===== src/rtl/fifo_sync_param.sv =====
// rtl/fifo_sync_param.sv - parameterised synchronous FIFO with threshold flags and optional first-word-fall-through
module fifo_sync_param #(
   parameter int WordLength     = 8,
   parameter int Depth          = 16,
   parameter int AlmostFullThr  = Depth - 2,
   parameter int AlmostEmptyThr = 2,
   parameter bit Fwft           = 1'b0
) (
   input  logic                       clk_i,
   input  logic                       rst_i,
   input  logic                       wr_i,
   input  logic [WordLength-1:0]      w_data_i,
   input  logic                       rd_i,
   output logic [WordLength-1:0]      r_data_o,
   output logic                       empty_o,
   output logic                       full_o,
   output logic                       almost_empty_o,
   output logic                       almost_full_o,
   output logic [$clog2(Depth):0]     count_o,
   output logic                       overflow_o,
   output logic                       underflow_o
);

   localparam int AW = $clog2(Depth);
   localparam int CW = AW + 1;

   generate
      if (WordLength < 1 || WordLength > 64) begin : g_bad_word_length
         $error("fifo_sync_param: WordLength out of range");
      end
      if (Depth < 2 || (1 << AW) != Depth) begin : g_bad_depth
         $error("fifo_sync_param: Depth must be a power of two >= 2");
      end
      if (AlmostFullThr < 1 || AlmostFullThr > Depth) begin : g_bad_af
         $error("fifo_sync_param: AlmostFullThr out of range");
      end
      if (AlmostEmptyThr < 0 || AlmostEmptyThr > Depth - 1) begin : g_bad_ae
         $error("fifo_sync_param: AlmostEmptyThr out of range");
      end
   endgenerate

   logic [WordLength-1:0] mem [Depth];
   logic [AW-1:0]         wr_ptr_q;
   logic [AW-1:0]         rd_ptr_q;
   logic [CW-1:0]         count_q;
   logic                  overflow_q;
   logic                  underflow_q;
   logic                  rd_ok;
   logic                  wr_ok;

   // Flags come only from the registered count, never from this cycle's requests.
   assign empty_o        = (count_q == '0);
   assign full_o         = (count_q == CW'(Depth));
   assign almost_empty_o = (count_q <= CW'(AlmostEmptyThr));
   assign almost_full_o  = (count_q >= CW'(AlmostFullThr));
   assign count_o        = count_q;
   assign overflow_o     = overflow_q;
   assign underflow_o    = underflow_q;

   // A read frees the slot the write needs when full, so a full FIFO still accepts both.
   assign rd_ok = rd_i && !empty_o;
   assign wr_ok = wr_i && (!full_o || rd_ok);

   always_ff @(posedge clk_i) begin
      if (!rst_i && wr_ok) begin
         mem[wr_ptr_q] <= w_data_i;
      end
   end

   always_ff @(posedge clk_i) begin
      if (rst_i) begin
         wr_ptr_q    <= '0;
         rd_ptr_q    <= '0;
         count_q     <= '0;
         overflow_q  <= 1'b0;
         underflow_q <= 1'b0;
      end else begin
         overflow_q  <= wr_i && !wr_ok;
         underflow_q <= rd_i && empty_o;
         if (wr_ok) begin
            wr_ptr_q <= wr_ptr_q + AW'(1);
         end
         if (rd_ok) begin
            rd_ptr_q <= rd_ptr_q + AW'(1);
         end
         if (wr_ok && !rd_ok) begin
            count_q <= count_q + CW'(1);
         end else if (rd_ok && !wr_ok) begin
            count_q <= count_q - CW'(1);
         end
      end
   end

   generate
      if (Fwft) begin : g_fwft
         assign r_data_o = mem[rd_ptr_q];
      end else begin : g_registered
         logic [WordLength-1:0] r_data_q;

         always_ff @(posedge clk_i) begin
            if (rst_i) begin
               r_data_q <= '0;
            end else if (rd_ok) begin
               r_data_q <= mem[rd_ptr_q];
            end
         end

         assign r_data_o = r_data_q;
      end
   endgenerate

endmodule


===== config.mk =====
export PLATFORM = asap7
export DESIGN_NAME = fifo_sync_param
export DESIGN_NICKNAME = d
export VERILOG_FILES = /design/src/rtl/fifo_sync_param.sv
export SDC_FILE = /design/constraint.sdc
export NUM_CORES = 1
export LEC_CHECK = 0
export ABC_AREA = 1
export BUFFER_PORTS_ARGS = -buffer_cell BUFx2_ASAP7_75t_R
export CORE_MARGIN = 3
export CORE_UTILIZATION = 55
export CORNER = BC
export DETAILED_ROUTE_END_ITERATION = 8
export PLACE_DENSITY = 0.77
export REMOVE_ABC_BUFFERS = 1
export SLEW_MARGIN = 20
export SYNTH_ARGS = -nofsm -noshare
export SYNTH_HDL_FRONTEND = slang
export SYNTH_SLANG_ARGS = --single-unit

===== constraint.sdc =====
# times in ps, capacitances in fF
create_clock -name clk_i -period 250 [get_ports clk_i]
set_input_delay 0 -clock clk_i [delete_from_list [all_inputs] [get_ports clk_i]]
set_output_delay 0 -clock clk_i [all_outputs]
set_load 3 [all_outputs]

# == Yosys cells after proc, flatten, opt, wreduce, memory -nomap -nowiden ==
# Memory sizes are Yosys's and may differ from the RTL's. A register that Yosys moved wholly into a read port is not among the register bits.
# Cells that the tools add are included.
# totals
ff_bits,15
mem_bits_rw,128
out_inout_bits,19
memories,1
# mem_list
memory,words,word_bits,read_ports,rd_clocked_by_memory_dff,wr,line_no,rtl
mem,16,8,1,1,1,42,logic [WordLength-1:0] mem [Depth];
# classes
addsub,4
n_lt_le_gt_ge,2
eq_ne,1
n_mux,4
reduce_logical,15
# op_table
operator,count
5-bit 2-to-1 mux,2
4-bit by 1-bit adder with 4-bit output (second input constant),2
1-bit logical AND,7
5-bit by 1-bit adder with 5-bit output (second input constant),1
5-bit equality test (second input constant),1
5-bit by 4-bit greater-or-equal comparator with 1-bit output (second input constant),1
5-bit by 2-bit less-or-equal comparator with 1-bit output (second input constant),1
1-bit logical NOT,5
5-bit logical NOT,1
5-bit by 1-bit subtractor with 5-bit output (second input constant),1
1-bit 2-to-1 mux,2
2-bit nonzero test,1
1-bit logical OR,1

# == Logic depth before layout (Yosys ltp) ==
# Gate-level depths: netlist (run 1).
# depth
depth_word,9
mapped_depth,12
depth_no_buf,12

# == Least setup slack after synthesis (run 1) ==
# No wires, ideal clock.
# synth_path
path_type,reg-to-reg
from,reg count_q[2] (netlist: count_o[2])
to,reg count_q[3] (netlist: count_o[3])
setup_time_ps,14.5
arrival_time_ps,234.2
t_required_ps,235.5
slack_ps,1.3
stages_incl_launch_ff,13
path_buffers,0
period_less_slack_ps,248.7
cell_sequence,DFFHQNx1 > NAND2x2 > NOR2x2 > NAND2x2 > OAI21x1 > NOR3x1 > OAI21x1 > INVx1 > FAx1 > XOR2x2 > NAND2x1 > AO22x1 > AOI21x1
# synth_via
elab_chain_cells,8
# synth_lines
item,line_no,rtl
start: declaration,45,logic [CW-1:0] count_q;
start signal: assignment,87,count_q <= count_q + CW'(1);
start signal: assignment,89,count_q <= count_q - CW'(1);
branches (longest 8 deep; another with 5-bit by 1-bit subtractor with 5-bit output),--,
# Parallel ways; which one is timed is not known. The select of a mux whose other input is x is not followed.
# A chain may end at the register's enable or synchronous reset.

# == Final worst setup path (run 1) ==
# Ends and elaborated chain as after synthesis.

==> impl_metrics.json, run 1 <==
{
  "total_switching_power_mw": 0.848,
  "cellInternalPower_mw": 2.09,
  "gp_congestion": 0.557,
  "firstDrtPassIters": 6,
  "maxSlewViolCount": 0,
  "post_synth_instance_area_sq_um": 104,
  "period_share_pct": 96.7,
  "startpoint_type": "register",
  "global_route.usage.total_pct": 6.75,
  "report.final.setup_viol": 0,
  "placedInstanceArea_sq_um": 107,
  "setup.reg_to_reg.worst_slack_ps": 8,
  "routedWlPerCell_um": 2.13,
  "status": "finished, final reports clean",
  "post-route-drc-count": 0,
  "detail_route.iter0.violations": 143,
  "path_cells": "NAND2x2 -> NOR2x1 -> AOI21x1 -> BUFx6f -> OAI21x1 -> OAI21x1 -> INVx1 -> FAx1 -> XOR2x2 -> NAND2x1 -> AO22x1 -> AOI21x1",
  "cp-end-kind": "register",
  "post_route_cells_drive_above_1_share_pct": 30.8,
  "drv_cap": 0,
  "fin_total_pwr_mw": 2.94,
  "mean_instance_size_in_the_synthesized_netlist_sq_um": 0.127,
  "placement_rows": 50,
  "power.share.sequential_pct": 39.4,
  "wire_length_of_the_first_global_routing_pass_um": 3380,
  "h-tree-depth": 4,
  "num_antenna_cells": 0,
  "synth-warning-count": 1,
  "worst-endpoint-required_ps": 302,
  "rsz0062_at_grt": "true",
  "post_drt_via_cell_ratio": 7.08,
  "achievable-frequency_mhz": 4140,
  "worst_clk_skew_ps": 3.57,
  "area_growth_syn_to_layout_pct": 13.8,
  "via_count": 7252,
  "syn-instance-count": 819,
  "cts_tree": "done",
  "grt_pass1_vias": 6719,
  "powerDensity_nw_per_um2": 24800,
  "fin_crit_ps": 242,
  "design.core.area_sq_um": 185,
  "max_slew.worst_pin.slew_ps": 97.8,
  "setup_slack_ps": 8.37,
  "hold_ws_ps": 2.14,
  "grt.overflow.total": 0,
  "wl_um": 2190,
  "critPathArrivalTime_ps": 293,
  "max_slew_margin_pct": 69.4,
  "clk_path_buf_depth": 2,
  "synth.lib_cells_used.distinct": 30,
  "yosysSeqAreaShare_pct": 42.2,
  "power_share_of_the_clock_group_pct": 32.9,
  "crit_path_max_incr_delay_ps": 44,
  "clock_sinks": 151,
  "cts_root_buf": "BUFx4_ASAP7_75t_R",
  "path_buf_inv": 2,
  "p_leak_nw": 79.0,
  "die_area_sq_um": 391,
  "pre_cts_ws_ps": 6.30,
  "cp_top_family": "compound AO/OA/AOI/OAI gates",
  "floorplan.die.height_um": 19.8,
  "cell_with_the_largest_stage_delay_on_the_worst_path": "DFFHQNx1_ASAP7_75t_R",
  "report.final.hold_viol_count": 0,
  "detailedPlacementHpwl_um": 1470,
  "cp_max_fo": 4,
  "initial_utilization_pct": 56.3,
  "ys_seq_elements": 151,
  "clock_latency_ps": 62,
  "hold_crit_path_type": "input pin to register",
  "cts_buffers": 17,
  "grt_max_degree": 38,
  "pwr-share-comb_pct": 27.7,
  "clk_transition_reported_paths_ps": 12,
  "final_antenna_net_count": 0,
  "ios": 31,
  "vdd_drop_max_mv": 7.64,
  "chipWidth_um": 19.8,
  "portBuffers": 30,
  "post-route-cell-area_sq_um": 119,
  "switching_share_pct": 28.9,
  "startpoint_to_endpoint_class_of_the_critical_path": "register to register",
  "num-nets-final": 927
}
==> registers in the layout (all words and copies together) (netlist names) <==
signal and cells:
count_o 5, rd_ptr_q 4, mem 128, r_data_o 8
overflow_o 1, underflow_o 1, wr_ptr_q 4
==> timing repair <==
| item | in CTS | in global routing |
|---|---|---|
| hold endpoints to repair | 94 | 0 |
| setup endpoints to repair | 0 | 8 |
| hold buffers | 48 | 0 |
| setup buffers | 0 | 27 |
| resized for setup | 0 | 0 |
==> worst min-delay path: stages <==
cell	delay, ps
BUFx2_ASAP7_75t_R	10
BUFx2_ASAP7_75t_R	12
BUFx2_ASAP7_75t_R	12
BUFx2_ASAP7_75t_R	16
AND4x1_ASAP7_75t_R	13
BUFx2_ASAP7_75t_R	12
==> cells in the final DEF (no fill, tap or decap), types with 12 or more instances in the layout <==
| cell | instances |
|---|---|
| DFFHQNx1_ASAP7_75t_R | 151 |
| AO21x1_ASAP7_75t_R | 138 |
| INVx1_ASAP7_75t_R | 121 |
| NOR2x1_ASAP7_75t_R | 94 |
| OA21x2_ASAP7_75t_R | 83 |
| BUFx2_ASAP7_75t_R | 80 |
| NAND2x1_ASAP7_75t_R | 68 |
| BUFx3_ASAP7_75t_R | 34 |
| AO221x1_ASAP7_75t_R | 19 |
| NAND2x2_ASAP7_75t_R | 18 |
| AOI21x1_ASAP7_75t_R | 17 |
| BUFx10_ASAP7_75t_R | 16 |
| AOI221x1_ASAP7_75t_R | 12 |
==> power groups by stage <==
stage / Sequential [mW] / Combinational [mW] / Clock [mW]
6_report: 1.16 / 0.813 / 0.966
5_1_grt: 1.16 / 0.850 / 0.993
4_1_cts: 1.16 / 0.804 / 0.966
3_5_place_dp: 1.19 / 0.783 / 0
3_3_place_gp: 1.18 / 0.776 / 0
2_1_floorplan: 1.20 / 0.589 / 0
==> worst paths after layout <==
kind / from / to / depth (start not counted)
worst max-delay path: count_o[2] / count_o[3] / 12
worst min-delay path: wr_i / overflow_o / 6
worst max register to register: count_o[2] / count_o[3] / 12
worst min register to register: mem[10][3] / mem[10][3] / 2
==> layer usage <==
| layer | routed length (um) | vias up | share of wire [%] | GRT usage (%) |
|---|---|---|---|---|
| M1 | - | 2860 | - | - |
| M2 | 802 | 3979 | 37 | 14.5 |
| M3 | 1140 | 374 | 52 | 14.7 |
| M4 | 207 | 39 | 9.5 | 2.04 |
| M5 | 33 | 0 | 1.5 | 1.23 |
| M6 | 0 | 0 | 0 | 0 |
| M7 | 0 | - | 0 | 0 |
==> Yosys cell counts <==
cell                  number  share of area (%)
AND2x2_ASAP7_75t_R         6               0.50
AND2x4_ASAP7_75t_R         1               0.14
AND3x1_ASAP7_75t_R         7               0.59
AND3x4_ASAP7_75t_R         3               0.59
AND4x1_ASAP7_75t_R         1              0.098
AO21x1_ASAP7_75t_R       138                 12
AO21x2_ASAP7_75t_R         5               0.49
AO221x1_ASAP7_75t_R       19                2.7
AO22x1_ASAP7_75t_R         5               0.63
AOI21x1_ASAP7_75t_R       17                1.9
AOI221x1_ASAP7_75t_R      12                2.3
BUFx12f_ASAP7_75t_R        1               0.25
BUFx2_ASAP7_75t_R         30                2.1
BUFx3_ASAP7_75t_R          2               0.17
BUFx4f_ASAP7_75t_R         7               0.78
BUFx6f_ASAP7_75t_R         7               0.98
DFFHQNx1_ASAP7_75t_R     151                 42
FAx1_ASAP7_75t_R           1               0.20
INVx1_ASAP7_75t_R        121                5.1
INVx2_ASAP7_75t_R          4               0.22
NAND2x1_ASAP7_75t_R       68                5.7
NAND2x2_ASAP7_75t_R       18                2.5
NOR2x1_ASAP7_75t_R        94                7.9
NOR2x2_ASAP7_75t_R         3               0.42
NOR3x1_ASAP7_75t_R         1               0.15
OA211x2_ASAP7_75t_R        6               0.67
OA21x2_ASAP7_75t_R        83                8.1
OAI21x1_ASAP7_75t_R        5               0.56
OR4x2_ASAP7_75t_R          1               0.11
XOR2x2_ASAP7_75t_R         2               0.31
==> cell families (layout without fill, tap and decap cells) <==
group	after synthesis	after routing	synth area share [%]
compound gates	290	290	29.0
simple gates	203	203	18.7
buf+inv	172	278	9.58
flops	151	151	42.2
xor+xnor	2	2	0.308
fa+ha+maj	1	1	0.196
==> through the flow <==
stage | TNS [ps] | util [%] | instances
6_report | 0 | 64.1 | 1025
5_1_grt | -0.692 | 64.1 | 1025
4_1_cts | 0 | 62.6 | 998
3_5_place_dp | 0 | 57.6 | 920
3_3_place_gp | 0 | 57.6 | 920
2_1_floorplan | -1244 | - | 772
==> area by class of cell <==
cell class / count / area, sq um
multi-input combinational: 496 / 50.2
fill: 900 / 66.5
clock inverter: 3 / 0.248
inverter: 125 / 5.53
sequential: 151 / 44.0
clock buffer: 27 / 5.44
timing repair buffer: 123 / 10.3
tap: 100 / 2.92
Power figures use the tool's default switching activity.
==> run 2, diff against run 1 <==
--- a/config.mk
+++ b/config.mk
@@ -5,13 +5,12 @@
 export SDC_FILE = /design/constraint.sdc
 export NUM_CORES = 1
 export LEC_CHECK = 0
-export ABC_AREA = 1
 export BUFFER_PORTS_ARGS = -buffer_cell BUFx2_ASAP7_75t_R
 export CORE_MARGIN = 3
 export CORE_UTILIZATION = 55
 export CORNER = BC
 export DETAILED_ROUTE_END_ITERATION = 8
-export PLACE_DENSITY = 0.77
+export PLACE_DENSITY = 0.83
 export REMOVE_ABC_BUFFERS = 1
 export SLEW_MARGIN = 20
 export SYNTH_ARGS = -nofsm -noshare
==> run 2 against run 1 <==
Compared with the run above:
- cell area is 1.9% lower
- largest cell class unchanged
- via count down 3.5%
- power grew 17%
- setup slack improved by 8.6 ps
- global-route usage shrank 0.85 points
- clock-buffer cell count unchanged
- critical endpoint unchanged
- sequential power is 15% higher
- sequential cell count is the same
- fmax is 3.7% higher
- first-iteration DRC count grew 31%
- critical path depth decreased by 3
==> impl_metrics.json, run 2 <==
{
  "status": "finished, final reports clean",
  "critPathArrivalTime_ps": 289,
  "clk_path_buf_depth": 2,
  "setup_fix_bufs_post_cts": 0,
  "grt_pass1_vias": 6311,
  "fill_cells": 963,
  "cp_max_fo": 7,
  "portBuffers": 30,
  "ios": 31,
  "ys_seq_elements": 151,
  "routedWlPerCell_um": 2.02,
  "max_slew_margin_pct": 66.5,
  "drv_cap": 0,
  "finish.utilization_pct": 60.2,
  "achievable-frequency_mhz": 4290,
  "report.final.setup_viol": 0,
  "grt_max_degree": 55,
  "synth_largest_area_cell": "DFFHQNx1_ASAP7_75t_R",
  "layoutNonFillerInstCount": 976,
  "fin_total_pwr_mw": 3.43,
  "worst-endpoint-required_ps": 306,
  "synth.most_common_cell": "DFFHQNx1_ASAP7_75t_R",
  "fin_crit_ps": 233,
  "initial_utilization_pct": 56.4,
  "placement_rows": 51,
  "mostFrequentLayoutCells": "DFFHQNx1_ASAP7_75t_R, NAND2x1_ASAP7_75t_R, AO21x1_ASAP7_75t_R",
  "post_cts_resize_count": 0,
  "num_antenna_cells": 0,
  "cts_buffers": 17,
  "clk_transition_reported_paths_ps": 12,
  "p_leak_nw": 77.2,
  "detailedPlacementHpwl_um": 1290,
  "design.core.area_sq_um": 193,
  "startpoint_to_endpoint_class_of_the_critical_path": "register to register",
  "cp-end-kind": "register",
  "post_synth_instance_area_sq_um": 109,
  "wire_length_of_the_first_global_routing_pass_um": 3140,
  "cts_tree": "done",
  "gp_congestion": 0.543,
  "global_route.usage.total_pct": 5.90,
  "wl_um": 1970,
  "synth.lib_cells_used.distinct": 38,
  "synth-warning-count": 1,
  "post_route_cells_drive_above_1_share_pct": 32.8,
  "vdd_drop_max_mv": 6.96,
  "post-route-drc-count": 0,
  "clock_sinks": 151,
  "detail_route.iter0.violations": 188,
  "startpoint_type": "register",
  "maxSlewViolCount": 0,
  "clock_latency_ps": 63,
  "report.final.hold_viol_count": 0,
  "max_slew.worst_pin.slew_ps": 107,
  "yosysSeqAreaShare_pct": 40.3,
  "yosysTopAreaCellShare_pct": 40.3,
  "via_count": 6996,
  "die_area_sq_um": 403,
  "floorplan.die.height_um": 20.1,
  "synth.cells.most_frequent": "DFFHQNx1_ASAP7_75t_R, NAND2x1_ASAP7_75t_R, AO21x1_ASAP7_75t_R",
  "synth_area_leaders": "DFFHQNx1_ASAP7_75t_R, NAND2x1_ASAP7_75t_R, AO21x1_ASAP7_75t_R, NOR2x1_ASAP7_75t_R, OA211x2_ASAP7_75t_R",
  "powerDensity_nw_per_um2": 29400,
  "num-nets-final": 874,
  "syn-instance-count": 818,
  "layout.cells.most_common": "DFFHQNx1_ASAP7_75t_R",
  "rsz0062_at_grt": "false",
  "top_register": "mem",
  "synth_ff_type": "DFFHQNx1_ASAP7_75t_R",
  "firstDrtPassIters": 4,
  "area_growth_syn_to_layout_pct": 6.67,
  "largest_register_ff_count": 128,
  "hold_ws_ps": 2.41,
  "hold_crit_path_type": "input pin to register",
  "async_reset_ff_share_pct": 0,
  "grt.overflow.total": 0,
  "post_drt_via_cell_ratio": 7.17,
  "chipWidth_um": 20.1,
  "final_antenna_net_count": 0,
  "pre_cts_ws_ps": 26.7,
  "h-tree-depth": 4,
  "mean_instance_size_in_the_synthesized_netlist_sq_um": 0.133,
  "setup_slack_ps": 17.0,
  "cts_root_buf": "BUFx4_ASAP7_75t_R",
  "dp.cells": 898,
  "worst_clk_skew_ps": 3.72,
  "period_share_pct": 93.2
}
-- run 2: changes by cell type in the layout (fill, tap and decap cells not counted), sizes merged, moves of 10 or more --
cell   before  now
INV       128   71
OA21       83   32
AO21      143  104
OA211       6   40
AND2        7   37
OAI21       5   29
BUF       150  128
NAND2      86  106
OR3         0   20
NOR2       97   81
AOI21      17    3
AO221      19    6
AND4        1   11
-- run 2: stage by stage --
stage | instance area (sq um) | TNS [ps]
after detailed placement | 107 | 0
after CTS | 116 | 0
final | 116 | 0
after global placement | 107 | 0
after floorplan | 99.4 | -1237
after global routing | 116 | 0
-- run 2: cells by family (layout without fill, tap and decap cells) --
| kind of cell | Yosys count | after routing | share of synthesized area, % |
|---|---|---|---|
| xor+xnor | 6 | 6 | 0.895 |
| fa+ha+maj | 2 | 2 | 0.307 |
| buf+inv | 144 | 200 | 11.6 |
| compound gates | 232 | 232 | 23.1 |
| simple gates | 283 | 283 | 23.7 |
| flops | 151 | 151 | 40.3 |
-- run 2: layer usage --
| layer | up-vias | track usage [%] | routed length (um) |
|---|---|---|---|
| M1 | 2801 | - | - |
| M2 | 3778 | 13.9 | 792 |
| M3 | 368 | 11.5 | 933 |
| M4 | 49 | 1.32 | 185 |
| M5 | 0 | 1.86 | 61 |
| M6 | 0 | 0 | 0 |
| M7 | - | 0 | 0 |
-- run 2: area by class of cell --
| class | count | area [sq um] | share of cell area (%) |
|---|---|---|---|
| sequential | 151 | 44.0 | 37.8 |
| clock buffer | 27 | 5.48 | 4.71 |
| inverter | 67 | 2.99 | 2.57 |
| multi-input combinational | 523 | 52.4 | 45.0 |
| clock inverter | 5 | 0.685 | 0.589 |
| timing repair buffer | 101 | 7.84 | 6.74 |
| tap | 102 | 2.97 | 2.56 |
-- run 2: worst paths after layout --
kind | slack [ps] | cells after the start | to | from
worst min-delay path | 2 | 4 | mem[15][2] | w_data_i[2]
worst min register to register | 35 | 1 | mem[13][2] | mem[13][2]
worst max register to register | 17 | 9 | count_o[3] | count_o[2]
worst max-delay path | 17 | 9 | count_o[3] | count_o[2]
-- run 2: power by group --
group          internal [mW]  leakage (nW)  switching (mW)  total (mW)
logic                  0.573          50.6           0.532        1.11
registers               1.19          21.0           0.137        1.33
clock network          0.621          5.57           0.374       0.995
total                   2.38          77.2            1.04        3.43
-- run 2: critical path, stage by stage (launching register included) --
cell                  delay, ps
DFFHQNx1_ASAP7_75t_R         57
AND5x2_ASAP7_75t_R           39
OAI21x1_ASAP7_75t_R          14
NOR2x2_ASAP7_75t_R           11
BUFx3_ASAP7_75t_R            19
FAx1_ASAP7_75t_R             20
AND4x1_ASAP7_75t_R           21
OR3x1_ASAP7_75t_R            23
AOI21x1_ASAP7_75t_R           9
BUFx2_ASAP7_75t_R            14
-- run 2: timing repair --
item                                    4_1_cts  5_1_grt
hold endpoints to repair                    149        0
endpoints found under the setup margin        0        0
hold buffers                                 46        0
==> run 3, diff against run 2 <==
==> constraint.sdc (replaced) <==
# times in ps, capacitances in fF
create_clock -name clk_i -period 210 [get_ports clk_i]
set_input_delay 0 -clock clk_i [delete_from_list [all_inputs] [get_ports clk_i]]
set_output_delay 0 -clock clk_i [all_outputs]
set_load 3 [all_outputs]
==> run 3 against run 2 <==
Compared with the run above:
- wire length increased by 2.6%
- critical path depth is 1 lower
- worst hold slack improved by 1.1 ps
- sequential share of layout area down 0.95 points
- non-clock buffer count rose by 19
- global-route usage grew 0.17 points
- clock skew rose by 0.51 ps
- setup slack worse by 12 ps
- sequential cell count unchanged
- sequential power increased by 19%
- power up 22%
- critical path type unchanged
- critical endpoint is now mem[7][4]
- largest power group unchanged
==> impl_metrics.json, run 3 (synthesis results as in run 2) <==
{
  "final_antenna_net_count": 0,
  "grt_pass1_vias": 6686,
  "report.final.hold_viol_count": 0,
  "post_drt_via_cell_ratio": 7.23,
  "clk_transition_reported_paths_ps": 13,
  "maxSlewViolCount": 0,
  "pre_cts_ws_ps": 0.367,
  "dp.cells": 917,
  "post-route-cell-area_sq_um": 119,
  "wl_um": 2020,
  "clock_sinks": 151,
  "globalRoute.busiestLayer": "M2",
  "clk_path_buf_depth": 2,
  "report.final.setup_viol": 0,
  "multi_input_gate_area_in_the_final_layout_sq_um": 52.4,
  "firstDrtPassIters": 4,
  "post-route-drc-count": 0,
  "routedWlPerCell_um": 2.04,
  "post_route_cells_drive_above_1_share_pct": 34.3,
  "num-nets-final": 893,
  "detailedPlacementHpwl_um": 1360,
  "initial_utilization_pct": 56.4,
  "cp_top_family": "simple AND/OR/NAND/NOR gates",
  "mostFrequentLayoutCells": "DFFHQNx1_ASAP7_75t_R, NAND2x1_ASAP7_75t_R, AO21x1_ASAP7_75t_R",
  "worst-endpoint-required_ps": 266,
  "layout.cells.most_common": "DFFHQNx1_ASAP7_75t_R",
  "detail_route.iter0.violations": 129,
  "achievable-frequency_mhz": 4880,
  "p_leak_nw": 81.5,
  "design.core.area_sq_um": 193,
  "top_register": "mem",
  "status": "finished, final reports clean",
  "rsz0062_at_grt": "false",
  "period_share_pct": 97.5,
  "grt_max_degree": 37,
  "path_buf_inv": 3,
  "cts_tree": "done",
  "power_share_of_the_clock_group_pct": 28.7,
  "grt_util_m3_pct": 12.2,
  "portBuffers": 30,
  "wire_length_of_the_first_global_routing_pass_um": 3250,
  "via_count": 7177,
  "critPathArrivalTime_ps": 261,
  "pwr-share-comb_pct": 33.6,
  "vdd_drop_max_mv": 9.36,
  "layoutNonFillerInstCount": 993,
  "worst_clk_skew_ps": 4.22,
  "startpoint_type": "register",
  "power.share.sequential_pct": 37.7,
  "placedInstanceArea_sq_um": 109,
  "ios": 31,
  "r2r_cells": 8,
  "global_route.usage.total_pct": 6.07,
  "powerDensity_nw_per_um2": 35000,
  "largest_register_ff_count": 128,
  "floorplan.die.height_um": 20.1,
  "hold_crit_path_type": "input pin to register",
  "fin_crit_ps": 205,
  "setup.reg_to_reg.worst_slack_ps": 5,
  "total_switching_power_mw": 1.29,
  "die_area_sq_um": 403,
  "max_slew.worst_pin.slew_ps": 62.2,
  "stages_on_the_worst_setup_path": 8,
  "cell_with_the_largest_stage_delay_on_the_worst_path": "DFFHQNx1_ASAP7_75t_R",
  "area_growth_syn_to_layout_pct": 9.49,
  "cts_buffers": 17,
  "ff_latch_area_sq_um": 44.1,
  "chipWidth_um": 20.1,
  "timing.hold.worst_path_depth": 6,
  "groute.layer.m4.usage_pct": 1.29,
  "fin_total_pwr_mw": 4.18,
  "gp_congestion": 0.561,
  "cp-end-kind": "register",
  "grt.overflow.total": 0,
  "groute.layer.m2.usage_pct": 14.0,
  "crit_path_max_incr_delay_ps": 46,
  "cellInternalPower_mw": 2.89,
  "switching_share_pct": 30.8,
  "drv_cap": 0,
  "cts_root_buf": "BUFx4_ASAP7_75t_R",
  "placement_rows": 51,
  "cp_max_fo": 12,
  "h-tree-depth": 4,
  "max_slew_margin_pct": 80.6,
  "path_cells": "AND4x2 -> AND2x4 -> BUFx3 -> OR4x1 -> BUFx6f -> NAND2x1 -> OA21x2 -> BUFx2",
  "setup_slack_ps": 5.28,
  "fill_cells": 932,
  "startpoint_to_endpoint_class_of_the_critical_path": "register to register",
  "clock_latency_ps": 63,
  "num_antenna_cells": 0
}
## run 3: changes by cell type in the layout (fill, tap and decap cells not counted), sizes merged
cell     change
INV          +1
CKINVDC      +2
BUF         +14
## run 3: path summary, 6_finish.rpt
path,start,to
hold / removal,w_data_i[3],mem[13][3]
hold reg to reg,mem[13][1],mem[13][1]
setup reg to reg,count_o[3],mem[7][4]
setup / recovery,count_o[3],mem[7][4]
## run 3: metal layers
layer | vias to the layer above | wire length [um]
M1 | 2837 | -
M2 | 3886 | 767
M3 | 402 | 995
M4 | 52 | 206
M5 | 0 | 54
M6 | 0 | 0
M7 | - | 0
## run 3: worst register-to-register path: cells and delay by family (launching register included)
family | cells | stage delay [ps]
flops | 1 | 46
buf+inv | 3 | 48
simple gates | 4 | 88
compound gates | 1 | 17
## run 3: repair_timing
action / CTS / global route
hold buffers: 45 / 0
setup buffers: 0 / 1
endpoints found under the setup margin: 0 / 4
endpoints found under the hold margin: 147 / 0
resized for setup: 0 / 2
## run 3: layout make-up
type | count | share of cell area, %
clock buffer | 22 | 4.31
timing repair buffer | 120 | 8.75
multi-input combinational | 523 | 43.8
sequential | 151 | 36.9
tap | 102 | 2.49
inverter | 67 | 2.50
clock inverter | 8 | 1.22
## run 3: power groups by stage
stage                     Clock [mW]  Sequential [mW]  Combinational [mW]
after global placement             0             1.61                1.37
after floorplan                    0             1.68               0.976
after global routing            1.24             1.59                1.47
final                           1.20             1.58                1.40
after detailed placement           0             1.61                1.37
after CTS                       1.20             1.57                1.40
## run 3: metrics by stage
| step | utilization (%) | TNS, ps | hold WS [ps] |
|---|---|---|---|
| 2_1_floorplan | - | -1771 | -5.27 |
| 3_3_place_gp | 56.6 | 0 | 14.8 |
| 3_5_place_dp | 56.6 | 0 | 14.7 |
| 4_1_cts | 61.7 | 0 | 0.0328 |
| 5_1_grt | 61.8 | 0 | 2.21 |
| 6_report | 61.8 | 0 | 3.51 |
